[src/rtl/uart_pkg.sv]
// Shared UART definitions: FSM state encoding and default framing parameters.
// Used by both the transmitter and the receiver.
package uart_pkg;

   localparam int unsigned DefDataBits   = 8;
   localparam int unsigned DefOversample = 16;

   typedef enum logic [2:0] {
      StIdle   = 3'd0,
      StStart  = 3'd1,
      StData   = 3'd2,
      StParity = 3'd3,
      StStop   = 3'd4
   } uart_state_e;

endpackage

[src/rtl/uart_tick_counter.sv]
// Mod-OVERSAMPLE sample-clock counter; bit_done_o pulses on the last tick of each bit period.
// Held at zero while disabled so every frame starts on a fresh bit boundary.
module uart_tick_counter #(
   parameter int unsigned OVERSAMPLE = 16
) (
   input  logic clk_i,
   input  logic rst_ni,
   input  logic en_i,
   output logic bit_done_o
);

   localparam int unsigned TW = (OVERSAMPLE > 1) ? $clog2(OVERSAMPLE) : 1;
   localparam logic [TW-1:0] LastTick = TW'(OVERSAMPLE - 1);

   logic [TW-1:0] cnt_q, cnt_d;

   always_comb begin
      bit_done_o = en_i && (cnt_q == LastTick);
      cnt_d      = '0;
      if (en_i && !bit_done_o) begin
         cnt_d = cnt_q + TW'(1);
      end
   end

   always_ff @(posedge clk_i or negedge rst_ni) begin
      if (!rst_ni) begin
         cnt_q <= '0;
      end else begin
         cnt_q <= cnt_d;
      end
   end

endmodule

[src/rtl/uart_transmitter.sv]
// UART transmitter: 8N1 framing, LSB first, one-entry holding register for back-to-back frames.
// Define UART_TX_PARITY_EN to insert an even-parity bit after the data bits.
module uart_transmitter
   import uart_pkg::*;
#(
   parameter int unsigned DATA_BITS  = DefDataBits,
   parameter int unsigned OVERSAMPLE = DefOversample,
   parameter int unsigned STOP_BITS  = 1
) (
   input  logic                 sampleclk,
   input  logic                 reset,
   input  logic [DATA_BITS-1:0] TX_DATA,
   input  logic                 TX_EN,
   output logic                 TX_STATUS,
   output logic                 TX_BUSY,
   output logic                 UART_TX
);

   localparam int unsigned CntW = (DATA_BITS > 1) ? $clog2(DATA_BITS) : 1;
   localparam logic [CntW-1:0] LastData = CntW'(DATA_BITS - 1);
   localparam logic [CntW-1:0] LastStop = CntW'(STOP_BITS - 1);

   uart_state_e          state_q, state_d;
   logic [DATA_BITS-1:0] shift_q, shift_d;
   logic [DATA_BITS-1:0] hold_q, hold_d;
   logic                 hold_full_q, hold_full_d;
   logic [CntW-1:0]      bit_cnt_q, bit_cnt_d;
   logic                 tx_q, tx_d;
   logic                 busy_q, busy_d;
   logic                 bit_done;
   logic                 accept;
   logic                 load;
`ifdef UART_TX_PARITY_EN
   logic                 parity_q, parity_d;
`endif

   uart_tick_counter #(
      .OVERSAMPLE (OVERSAMPLE)
   ) u_tick (
      .clk_i      (sampleclk),
      .rst_ni     (reset),
      .en_i       (state_q != StIdle),
      .bit_done_o (bit_done)
   );

   assign TX_STATUS = ~hold_full_q;
   assign TX_BUSY   = busy_q;
   assign UART_TX   = tx_q;

   always_comb begin
      state_d     = state_q;
      shift_d     = shift_q;
      hold_d      = hold_q;
      hold_full_d = hold_full_q;
      bit_cnt_d   = bit_cnt_q;
      load        = 1'b0;
      accept      = TX_EN && !hold_full_q;
`ifdef UART_TX_PARITY_EN
      parity_d    = parity_q;
`endif

      unique case (state_q)
         StIdle: begin
            if (hold_full_q) begin
               load    = 1'b1;
               state_d = StStart;
            end
         end
         StStart: begin
            if (bit_done) begin
               state_d   = StData;
               bit_cnt_d = '0;
            end
         end
         StData: begin
            if (bit_done) begin
               shift_d = shift_q >> 1;
               if (bit_cnt_q == LastData) begin
                  bit_cnt_d = '0;
`ifdef UART_TX_PARITY_EN
                  state_d   = StParity;
`else
                  state_d   = StStop;
`endif
               end else begin
                  bit_cnt_d = bit_cnt_q + CntW'(1);
               end
            end
         end
         StParity: begin
            if (bit_done) begin
               state_d   = StStop;
               bit_cnt_d = '0;
            end
         end
         StStop: begin
            // bit_cnt doubles as the stop-period counter for two-stop-bit frames.
            if (bit_done) begin
               if (bit_cnt_q == LastStop) begin
                  bit_cnt_d = '0;
                  if (hold_full_q) begin
                     load    = 1'b1;
                     state_d = StStart;
                  end else begin
                     state_d = StIdle;
                  end
               end else begin
                  bit_cnt_d = bit_cnt_q + CntW'(1);
               end
            end
         end
         default: state_d = StIdle;
      endcase

      if (load) begin
         shift_d     = hold_q;
         hold_full_d = 1'b0;
`ifdef UART_TX_PARITY_EN
         parity_d    = ^hold_q;
`endif
      end
      if (accept) begin
         hold_d      = TX_DATA;
         hold_full_d = 1'b1;
      end

      // Line and busy flag follow the current state one clock later, keeping both registered.
      busy_d = (state_q != StIdle);
      unique case (state_q)
         StStart:  tx_d = 1'b0;
         StData:   tx_d = shift_q[0];
`ifdef UART_TX_PARITY_EN
         StParity: tx_d = parity_q;
`endif
         default:  tx_d = 1'b1;
      endcase
   end

   always_ff @(posedge sampleclk or negedge reset) begin
      if (!reset) begin
         state_q     <= StIdle;
         shift_q     <= '0;
         hold_q      <= '0;
         hold_full_q <= 1'b0;
         bit_cnt_q   <= '0;
         tx_q        <= 1'b1;
         busy_q      <= 1'b0;
`ifdef UART_TX_PARITY_EN
         parity_q    <= 1'b0;
`endif
      end else begin
         state_q     <= state_d;
         shift_q     <= shift_d;
         hold_q      <= hold_d;
         hold_full_q <= hold_full_d;
         bit_cnt_q   <= bit_cnt_d;
         tx_q        <= tx_d;
         busy_q      <= busy_d;
`ifdef UART_TX_PARITY_EN
         parity_q    <= parity_d;
`endif
      end
   end

endmodule

[config.mk]
export PLATFORM = asap7
export DESIGN_NAME = uart_transmitter
export DESIGN_NICKNAME = d
export VERILOG_FILES = /design/src/rtl/uart_pkg.sv /design/src/rtl/uart_tick_counter.sv /design/src/rtl/uart_transmitter.sv
export SDC_FILE = /design/constraint.sdc
export NUM_CORES = 1
export LEC_CHECK = 0
export BUFFER_PORTS_ARGS = -buffer_cell BUFx2_ASAP7_75t_R
export CORE_MARGIN = 1.2
export CORE_UTILIZATION = 35
export CORNER = WC
export CTS_CLUSTER_DIAMETER = 50
export DETAILED_ROUTE_END_ITERATION = 10
export PLACE_DENSITY = 0.53
export SYNTH_ARGS = -nofsm -noshare
export SYNTH_HDL_FRONTEND = slang
export SYNTH_HIERARCHICAL = 1
export SYNTH_MINIMUM_KEEP_SIZE = 0
export SYNTH_SLANG_ARGS = --single-unit
[constraint.sdc]
# times in ps, capacitances in fF
create_clock -name sampleclk -period 1413 [get_ports sampleclk]
set_clock_uncertainty 5 [all_clocks]
set_input_delay 141.3 -clock sampleclk [delete_from_list [all_inputs] [get_ports sampleclk]]
set_output_delay 141.3 -clock sampleclk [all_outputs]
set_load 0.5 [all_outputs]
==> flow_metrics.py, run 1 <==
metrics = {
    "cts": {
        "cts_tree": "built",
        "cts_sinks": 29,
        "ctsLongestPathBuffers": 2,
        "htreeDepth": 2,
        "clk_latency_ps": 72,
        "ctsHoldBuffers": 0,
        "root_buffer": "BUFx2",
        "cts.clk_slew.worst_paths_ps": 42,
        "cts_setup_buffers": 0,
        "cts_buffers": 5,
        "post_cts_resized": 0,
    },
    "timing": {
        "setup_viol": 0,
        "finalSetupTns_ps": 0,
        "period_minus_slack_ps": 653.4,
        "fin_crit_sh": 0.4624,
        "rsz0062_at_grt": "false",
        "drv_slew": 0,
        "worst_pin_slew_ps": 238.9,
        "clock.fmax_mhz": 1530,
        "hold_viol": 0,
        "maxSlewHeadroom": 0.2534,
    },
    "place": {
        "hpwl_um": 238.7,
        "globalplace.congestion": 0.5275,
        "port_buffers": 13,
    },
    "global_routing": {
        "grt_max_degree": 30,
        "grt_pass1_wl_um": 578,
        "grt_overflow": 0,
        "grt_use_total": 0.04072,
        "grt_pass1_vias": 1296,
    },
    "synthesis": {
        "yosysUniqueCellTypes": 28,
        "yosys-top-cells-count": "29 x DFFASRHQNx1, 14 x NAND2x1, 13 x AND2x2",
        "async_flop_share": 1.000,
        "syn_inst": 152,
        "ys_ff_latch": 29,
        "syn_area_um2": 22.73,
        "synth.most_common_cell": "DFFASRHQNx1",
        "synth-xor-area-share": 0.02181,
        "yosys.area_share.simple": 0.2104,
        "synth_top_area_cell": "DFFASRHQNx1",
        "synthTopCellsByArea": "DFFASRHQNx1 48%, NAND2x1 5.4%, OA21x2 5.4%, AND2x2 5.0%, NOR2x1 3.5%",
        "ys_warn_count": 33,
        "ys_seq_area_frac": 0.4836,
        "yosys.area.top_type_share": 0.4836,
        "synth-compound-area-share": 0.1982,
        "syn_avg_cell_area_um2": 0.1495,
        "ys.flop_type": "DFFASRHQNx1",
        "synth_comb_area_leader": "simple AND/OR/NAND/NOR gates",
        "synthAdderAreaFrac": 0,
    },
    "power": {
        "power.total_w": 0.00008838,
        "vdd_ir_drop_max_mv": 0.6038,
        "powerDensity_nw_per_um2": 3411,
        "p_leak_nw": 231.5,
    },
    "worst_setup_path": {
        "crit_path_start_kind": "flip-flop",
        "criticalPathCategory": "reg -> reg",
        "endpoint_kind": "flip-flop",
        "cp.required_ps": 1454,
        "path_max_fanout": 18,
        "worstPathArrival_ps": 694,
    },
    "min_path": {
        "hold_path_class": "in -> reg",
    },
    "floorplan": {
        "core-area_um2": 62.58,
        "dieHeight_um": 10.46,
        "die_w_um": 10.46,
        "initial_core_util": 0.3632,
        "die_area_um2": 109.4,
        "rows": 29,
        "ioPinCount": 14,
    },
    "detailed_routing": {
        "dr.pass1.iters": 3,
        "wl_per_cell_um": 1.352,
        "route.vias.total": 1346,
        "route.m3.wl_um": 161,
        "route.detailed.drc": 0,
        "vias_per_cell": 5.449,
        "wl_um": 334,
        "ant_nets": 0,
        "wl_m2_um": 143,
        "drt_first_iter_violations": 22,
        "routed-wl-m4_um": 17,
    },
    "finish": {
        "area_growth_pct": 13.98,
        "drive_gt1_frac": 0.3016,
        "antennaDiodeCount": 0,
        "nNetsFinal": 201,
    },
    "outcome": {
        "status": "finished clean",
    },
    "flow_run": {
        "maxCapViolations": 0,
    },
}
[report_power, final]
group          leakage [nW]  switching (W)   total, W  internal [W]
clock                  8.96     0.00000605  0.0000112    0.00000514
sequential             69.4     0.00000825  0.0000391     0.0000307
combinational           153      0.0000162  0.0000381     0.0000217
total                   231      0.0000305  0.0000884     0.0000576
[kinds of logic after synthesis]
logic type      after synthesis
xor+xnor                      3
simple gates                 53
other cells                   2
compound gates               42
flops                        29
buf+inv                      23
[path summary, 6_finish.rpt]
check | startpoint | endpoint | slack (ps) | cells after the start
max | state_q[2] | shift_q[0] | 760 | 10
min | TX_DATA[0] | hold_q[0] | 90 | 2
max reg2reg | state_q[2] | shift_q[0] | 760 | 10
min reg2reg | hold_q[7] | hold_q[7] | 99 | 2
max in group asynchronous | reset | UART_TX | 1210 | 1
min in group asynchronous | reset | hold_q[0] | 94 | 1
[through the flow]
stage / cell area, um^2 / hold slack (ps) / setup slack (ps) / cells / utilization
finish: 25.91 / 90.25 / 759.6 / 247 / 0.4140
global route: 25.91 / 83.20 / 726.5 / 247 / 0.4140
CTS: 25.91 / 87.61 / 754.0 / 247 / 0.4140
detailed placement: 25.34 / 99.52 / 759.6 / 241 / 0.4049
global placement: 25.34 / 98.61 / 769.1 / 241 / 0.4049
floorplan: 23.91 / 93.46 / 855.5 / 179 / -
[per-layer routing]
metal,up-vias,track usage,part of all wire
M2,754,0.08793,0.43
M6,0,0,0
M5,0,0.01705,0.036
M7,-,0,0
M4,15,0.01790,0.051
M1,542,-,-
M3,35,0.07703,0.48
[flip-flops by register name (all words and copies together) (netlist names)]
| register | cells |
|---|---|
| TX_BUSY | 1 |
| UART_TX | 1 |
| bit_cnt_q | 3 |
| hold_full_q | 1 |
| hold_q | 8 |
| shift_q | 8 |
| state_q | 3 |
| u_tick/cnt_q | 4 |
[final cells by class]
class	count	area [um^2]
clock buffers	6	0.5686
flip-flops and latches	29	10.99
tie cells	29	1.268
well taps	58	1.691
fillers	336	36.67
repair buffers	13	0.9477
multi-input cells	98	9.783
inverters	14	0.6561
[cell usage in the layout, fill, tap and decap left out, drive strengths merged, types with 3 or more instances in the layout]
| master | synthesis | layout |
|---|---|---|
| AND2 | 14 | 14 |
| AND3 | 8 | 8 |
| AND4 | 3 | 3 |
| AO21 | 15 | 15 |
| AOI21 | 6 | 6 |
| BUF | 9 | 19 |
| DFFASRHQN | 29 | 29 |
| INV | 14 | 14 |
| NAND2 | 14 | 14 |
| NOR2 | 9 | 9 |
| OA21 | 12 | 12 |
| OAI21 | 5 | 5 |
| OR3 | 4 | 4 |
| TIEHI | 2 | 29 |
| XOR2 | 3 | 3 |
[worst max-delay path, stage by stage (launching register included)]
cell and delay [ps]:
DFFASRHQNx1 150, AND3x1 47, INVx1 35, INVx1 20
OR3x1 49, INVx2 31, AND4x2 63, NOR2x1 21
OR3x1 128, OAI22x1 41, AO21x2 35
No activity file was read; power rests on OpenSTA's default activity.
==> inputs of run 2 (changes only) <==
--- a/config.mk
+++ b/config.mk
@@ -11,7 +11,7 @@
 export CORNER = WC
 export CTS_CLUSTER_DIAMETER = 50
 export DETAILED_ROUTE_END_ITERATION = 10
-export PLACE_DENSITY = 0.53
+export PLACE_DENSITY = 0.55
 export SYNTH_ARGS = -nofsm -noshare
 export SYNTH_HDL_FRONTEND = slang
 export SYNTH_HIERARCHICAL = 1
==> constraint.sdc (replaced) <==
# times in ps, capacitances in fF
create_clock -name sampleclk -period 590 [get_ports sampleclk]
set_clock_uncertainty 5 [all_clocks]
set_input_delay 59 -clock sampleclk [delete_from_list [all_inputs] [get_ports sampleclk]]
set_output_delay 59 -clock sampleclk [all_outputs]
set_load 0.5 [all_outputs]
==> flow_metrics.py, run 2 (synthesized netlist as in run 1, its figures left out) <==
metrics = {
    "outcome": {
        "status": "finished clean",
    },
    "global_routing": {
        "grt_pass1_wl_um": 608,
        "grt_pass1_vias": 1356,
        "grt_max_degree": 30,
        "grt_use_total": 0.04285,
        "grt_overflow": 0,
    },
    "min_path": {
        "hold_path.startpoint": "TX_DATA[3]",
        "hold_path_class": "in -> reg",
        "holdPathEnd": "hold_q[3]",
        "hold_depth": 2,
    },
    "worst_setup_path": {
        "worstPathArrival_ps": 587,
        "r2r-end": "shift_q[0]",
        "cp.required_ps": 629,
        "path_max_fanout": 18,
        "r2r_setup_slack_ps": 42,
        "worstRegToRegCells": 11,
        "crit_path_start_kind": "flip-flop",
        "r2r-start": "state_q[0]",
        "endpoint_kind": "flip-flop",
        "criticalPathCategory": "reg -> reg",
    },
    "cts": {
        "ctsLongestPathBuffers": 2,
        "cts_tree": "built",
        "cts_sinks": 29,
        "htreeDepth": 2,
        "ctsHoldBuffers": 0,
        "cts_setup_buffers": 0,
        "root_buffer": "BUFx2",
        "cts.clk_slew.worst_paths_ps": 42,
        "post_cts_resized": 0,
        "clk_latency_ps": 72,
        "cts_buffers": 5,
    },
    "floorplan": {
        "rows": 29,
        "die_w_um": 10.46,
        "ioPinCount": 14,
        "initial_core_util": 0.3632,
        "die_area_um2": 109.4,
        "core-area_um2": 62.58,
        "dieHeight_um": 10.46,
    },
    "place": {
        "globalplace.congestion": 0.5299,
        "hpwl_um": 263.3,
        "post-place-ws_ps": 50.44,
        "port_buffers": 13,
    },
    "finish": {
        "finish.utilization": 0.4196,
        "antennaDiodeCount": 0,
        "mostFrequentLayoutCells": "29 x DFFASRHQNx1, 29 x TIEHIx1, 22 x BUFx2, 14 x NAND2x1, 13 x AND2x2",
        "nNetsFinal": 205,
        "drive_gt1_frac": 0.3196,
        "area_growth_pct": 15.52,
        "fillers": 313,
        "largest_registers": "hold_q: 8 flops, shift_q: 8 flops, u_tick/cnt_q: 4 flops",
    },
    "timing": {
        "clock.fmax_mhz": 1824,
        "rsz0062_at_grt": "false",
        "fin_crit_sh": 0.9290,
        "finalSetupTns_ps": 0,
        "drv_slew": 0,
        "hold_viol": 0,
        "maxSlewHeadroom": 0.3596,
        "period_minus_slack_ps": 548.1,
        "setup_slack_ps": 41.89,
        "setup_viol": 0,
        "worst_pin_slew_ps": 204.9,
    },
    "flow_run": {
        "maxCapViolations": 0,
    },
    "detailed_routing": {
        "route.vias.total": 1384,
        "wl_um": 347,
        "route.detailed.drc": 0,
        "ant_nets": 0,
        "vias_per_cell": 5.492,
        "drt_first_iter_violations": 13,
        "dr.pass1.iters": 3,
        "wl_per_cell_um": 1.377,
    },
    "power": {
        "vdd_ir_drop_max_mv": 1.546,
        "powerDensity_nw_per_um2": 8139,
        "p_leak_nw": 236.2,
    },
}
==> run 2: cell types whose count changed in the layout (fill, tap and decap cells not counted), sizes merged <==
cell  delta
BUF      +5
==> run 2: layout make-up <==
type                       count  area, um^2  share of cell area
tie                           29       1.268             0.04831
inverter                      14      0.6561             0.02499
sequential                    29       10.99              0.4187
timing repair buffer          17       1.254             0.04775
tap                           58       1.691             0.06441
multi-input combinational     98       9.783              0.3726
clock buffer                   7      0.6124             0.02332
==> run 2: critical path: stages, from the launching register on <==
cell and delay, ps:
DFFASRHQNx1 99, AND3x1 33, INVx1 34, INVx1 21, OR3x1 50, INVx2 30, AND4x2 63, NOR2x1 21
OR3x1 47, BUFx3 54, OAI22x1 28, AO21x2 31
==> run 2: report_power, final <==
| group | switching (W) | internal [W] |
|---|---|---|
| clock network | 0.0000142 | 0.0000125 |
| logic | 0.0000449 | 0.0000532 |
| registers | 0.0000150 | 0.0000736 |
| total | 0.0000742 | 0.000139 |
==> run 2: how the worst max path moves through the flow <==
stage,endpoint,from,cells past startpoint
after CTS,shift_q[0],state_q[0],11
final,shift_q[0],state_q[0],11
after detailed placement,shift_q[0],state_q[0],11
after global routing,shift_q[0],state_q[2],11
after global placement,shift_q[0],u_tick/cnt_q[0],9
after floorplan,state_q[2],state_q[2],13
==> run 2: layer usage <==
layer  part of all wire  vias up  track usage  wire (um)
M1                    -      551            -          -
M2                 0.41      786      0.09428        144
M3                 0.49       37      0.08209        171
M4                0.066       10      0.02046         23
M5                0.023        0      0.01288          8
M6                    0        0            0          0
M7                    0        -            0          0
==> run 2: through the flow <==
stage               total power (W)  hold slack, ps  instances  area [um^2]
floorplan                 0.0001850           11.16        179        23.91
global route              0.0002239           3.145        252        26.26
global placement          0.0001881           94.25        245        25.65
detailed placement        0.0001893           94.66        245        25.65
finish                    0.0002137           9.290        252        26.26
CTS                       0.0002157           5.161        252        26.26
==> inputs of run 3 (changes only) <==
--- a/config.mk
+++ b/config.mk
@@ -6,7 +6,7 @@
 export NUM_CORES = 1
 export LEC_CHECK = 0
 export BUFFER_PORTS_ARGS = -buffer_cell BUFx2_ASAP7_75t_R
-export CORE_MARGIN = 1.2
+export CORE_MARGIN = 1
 export CORE_UTILIZATION = 35
 export CORNER = WC
 export CTS_CLUSTER_DIAMETER = 50
==> flow_metrics.py, run 3 (synthesized netlist as in run 1, its figures left out) <==
metrics = {
    "timing": {
        "worst_pin_slew_ps": 200.2,
        "fin_crit_sh": 0.9285,
        "finalSetupTns_ps": 0,
        "hold_viol": 0,
        "maxSlewHeadroom": 0.3745,
        "setup_viol": 0,
        "finalHoldWorstSlack_ps": 7.220,
        "period_minus_slack_ps": 547.8,
        "rsz0062_at_grt": "false",
        "drv_slew": 0,
        "clock.fmax_mhz": 1826,
    },
    "cts": {
        "clk_latency_ps": 73,
        "ctsLongestPathBuffers": 2,
        "cts.clk_slew.worst_paths_ps": 42,
        "cts_setup_buffers": 0,
        "htreeDepth": 2,
        "cts_tree": "built",
        "cts_buffers": 5,
        "root_buffer": "BUFx2",
        "cts_sinks": 29,
    },
    "detailed_routing": {
        "wl_per_cell_um": 1.342,
        "drt_first_iter_violations": 33,
        "vias_per_cell": 5.599,
        "route.detailed.drc": 0,
        "wl_um": 345,
        "route.vias.total": 1439,
        "dr.pass1.iters": 2,
        "ant_nets": 0,
    },
    "worst_setup_path": {
        "critical_path_buf_inv_count": 2,
        "critPathTopFamily": "simple AND/OR/NAND/NOR gates",
        "criticalPathCategory": "reg -> reg",
        "worstPathArrival_ps": 589,
        "crit_path_max_incr_delay_ps": 118,
        "crit_chain": "OR3x1, OR3x1, INVx2, AND4x2, NOR2x1, OR3x1, BUFx3, OAI22x1, AO21x2",
        "path_max_fanout": 18,
        "cp.required_ps": 632,
        "endpoint_kind": "flip-flop",
        "slowest_stage": "DFFASRHQNx1",
        "r2r_setup_slack_ps": 42,
        "crit_path_start_kind": "flip-flop",
        "worst_path_most_repeated_cell": "OR3x1",
    },
    "power": {
        "power_switching_w": 0.00007497,
        "pwr-share-clk": 0.161,
        "p_sw_frac": 0.3355,
        "internal-power_w": 0.0001482,
        "pwr-share-seq": 0.397,
        "powerDensity_nw_per_um2": 8319,
        "vdd_ir_drop_max_mv": 1.781,
        "p_leak_nw": 246.5,
        "p_comb_frac": 0.442,
    },
    "min_path": {
        "hold_path_class": "in -> async",
    },
    "global_routing": {
        "grt_overflow": 0,
        "grt_use_total": 0.04674,
        "grt_pass1_wl_um": 598,
        "grt_pass1_vias": 1363,
        "grt_max_degree": 30,
    },
    "outcome": {
        "status": "finished clean",
    },
    "floorplan": {
        "die_area_um2": 101.2,
        "core-area_um2": 62.58,
        "rows": 29,
        "die_w_um": 10.06,
        "ioPinCount": 14,
        "initial_core_util": 0.3632,
        "dieHeight_um": 10.06,
    },
    "place": {
        "hpwl_um": 265.6,
        "port_buffers": 13,
        "place_area_um2": 25.65,
        "globalplace.congestion": 0.5293,
    },
    "finish": {
        "finish.instance_area_um2": 26.86,
        "drive_gt1_frac": 0.3367,
        "finish.utilization": 0.4292,
        "area_growth_pct": 18.15,
        "nNetsFinal": 209,
        "fillers": 333,
        "antennaDiodeCount": 0,
        "largest_registers": "hold_q: 8 flops, shift_q: 8 flops, u_tick/cnt_q: 4 flops",
        "mostFrequentLayoutCells": "29 x DFFASRHQNx1, 29 x TIEHIx1, 25 x BUFx2, 14 x NAND2x1, 13 x AND2x2",
    },
    "flow_run": {
        "maxCapViolations": 0,
    },
}
run 3: cell types whose count changed in the layout (fill, tap and decap cells not counted), sizes merged:
cell / change
BUF: +5
run 3: per-layer routing:
layer	part of all wire	wire, um	track usage	vias to the layer above
M3	0.51	176	0.09334	64
M6	0	0	0	0
M5	0.029	10	0.01775	0
M2	0.37	128	0.09517	802
M1	-	-	-	560
M4	0.084	29	0.02271	13
M7	0	0	0	-
run 3: metrics by stage:
stage	cells	total power (W)	setup slack, ps
2_1_floorplan	179	0.0001850	32.54
3_3_place_gp	245	0.0001881	54.01
3_5_place_dp	245	0.0001891	48.15
4_1_cts	253	0.0002251	42.54
5_1_grt	257	0.0002329	25.14
6_report	257	0.0002234	42.21
run 3: what timing repair did:
action                    in CTS  in global routing
resized for setup              0                  0
hold buffers                   0                  4
hold endpoints to repair       0                  4
run 3: path summary, 6_finish.rpt:
path / from / to / cells after the start
setup / recovery: u_tick/cnt_q[0] / shift_q[0] / 9
setup reg to reg: u_tick/cnt_q[0] / shift_q[0] / 9
hold reg to reg: hold_q[7] / shift_q[7] / 2
max in group asynchronous: reset / UART_TX / 1
min in group sampleclk: TX_DATA[0] / hold_q[0] / 2
hold / removal: reset / hold_q[7] / 1
run 3: power by group through the flow:
stage | Clock [W] | Sequential (W) | Combinational, W
finish | 0.0000361 | 0.0000887 | 0.0000987
global route | 0.0000386 | 0.0000904 | 0.000104
CTS | 0.0000369 | 0.0000890 | 0.0000992
detailed placement | 0 | 0.0000903 | 0.0000988
global placement | 0 | 0.0000899 | 0.0000982
floorplan | 0 | 0.0000884 | 0.0000966
run 3: layout make-up:
type,count,area (um^2),share of cell area
clock buffers,8,0.9185,0.03420
inverters,14,0.6561,0.02443
multi-input cells,98,9.783,0.3643
flip-flops and latches,29,10.99,0.4093
well taps,58,1.691,0.06297
tie cells,29,1.268,0.04723
repair buffers,21,1.545,0.05755
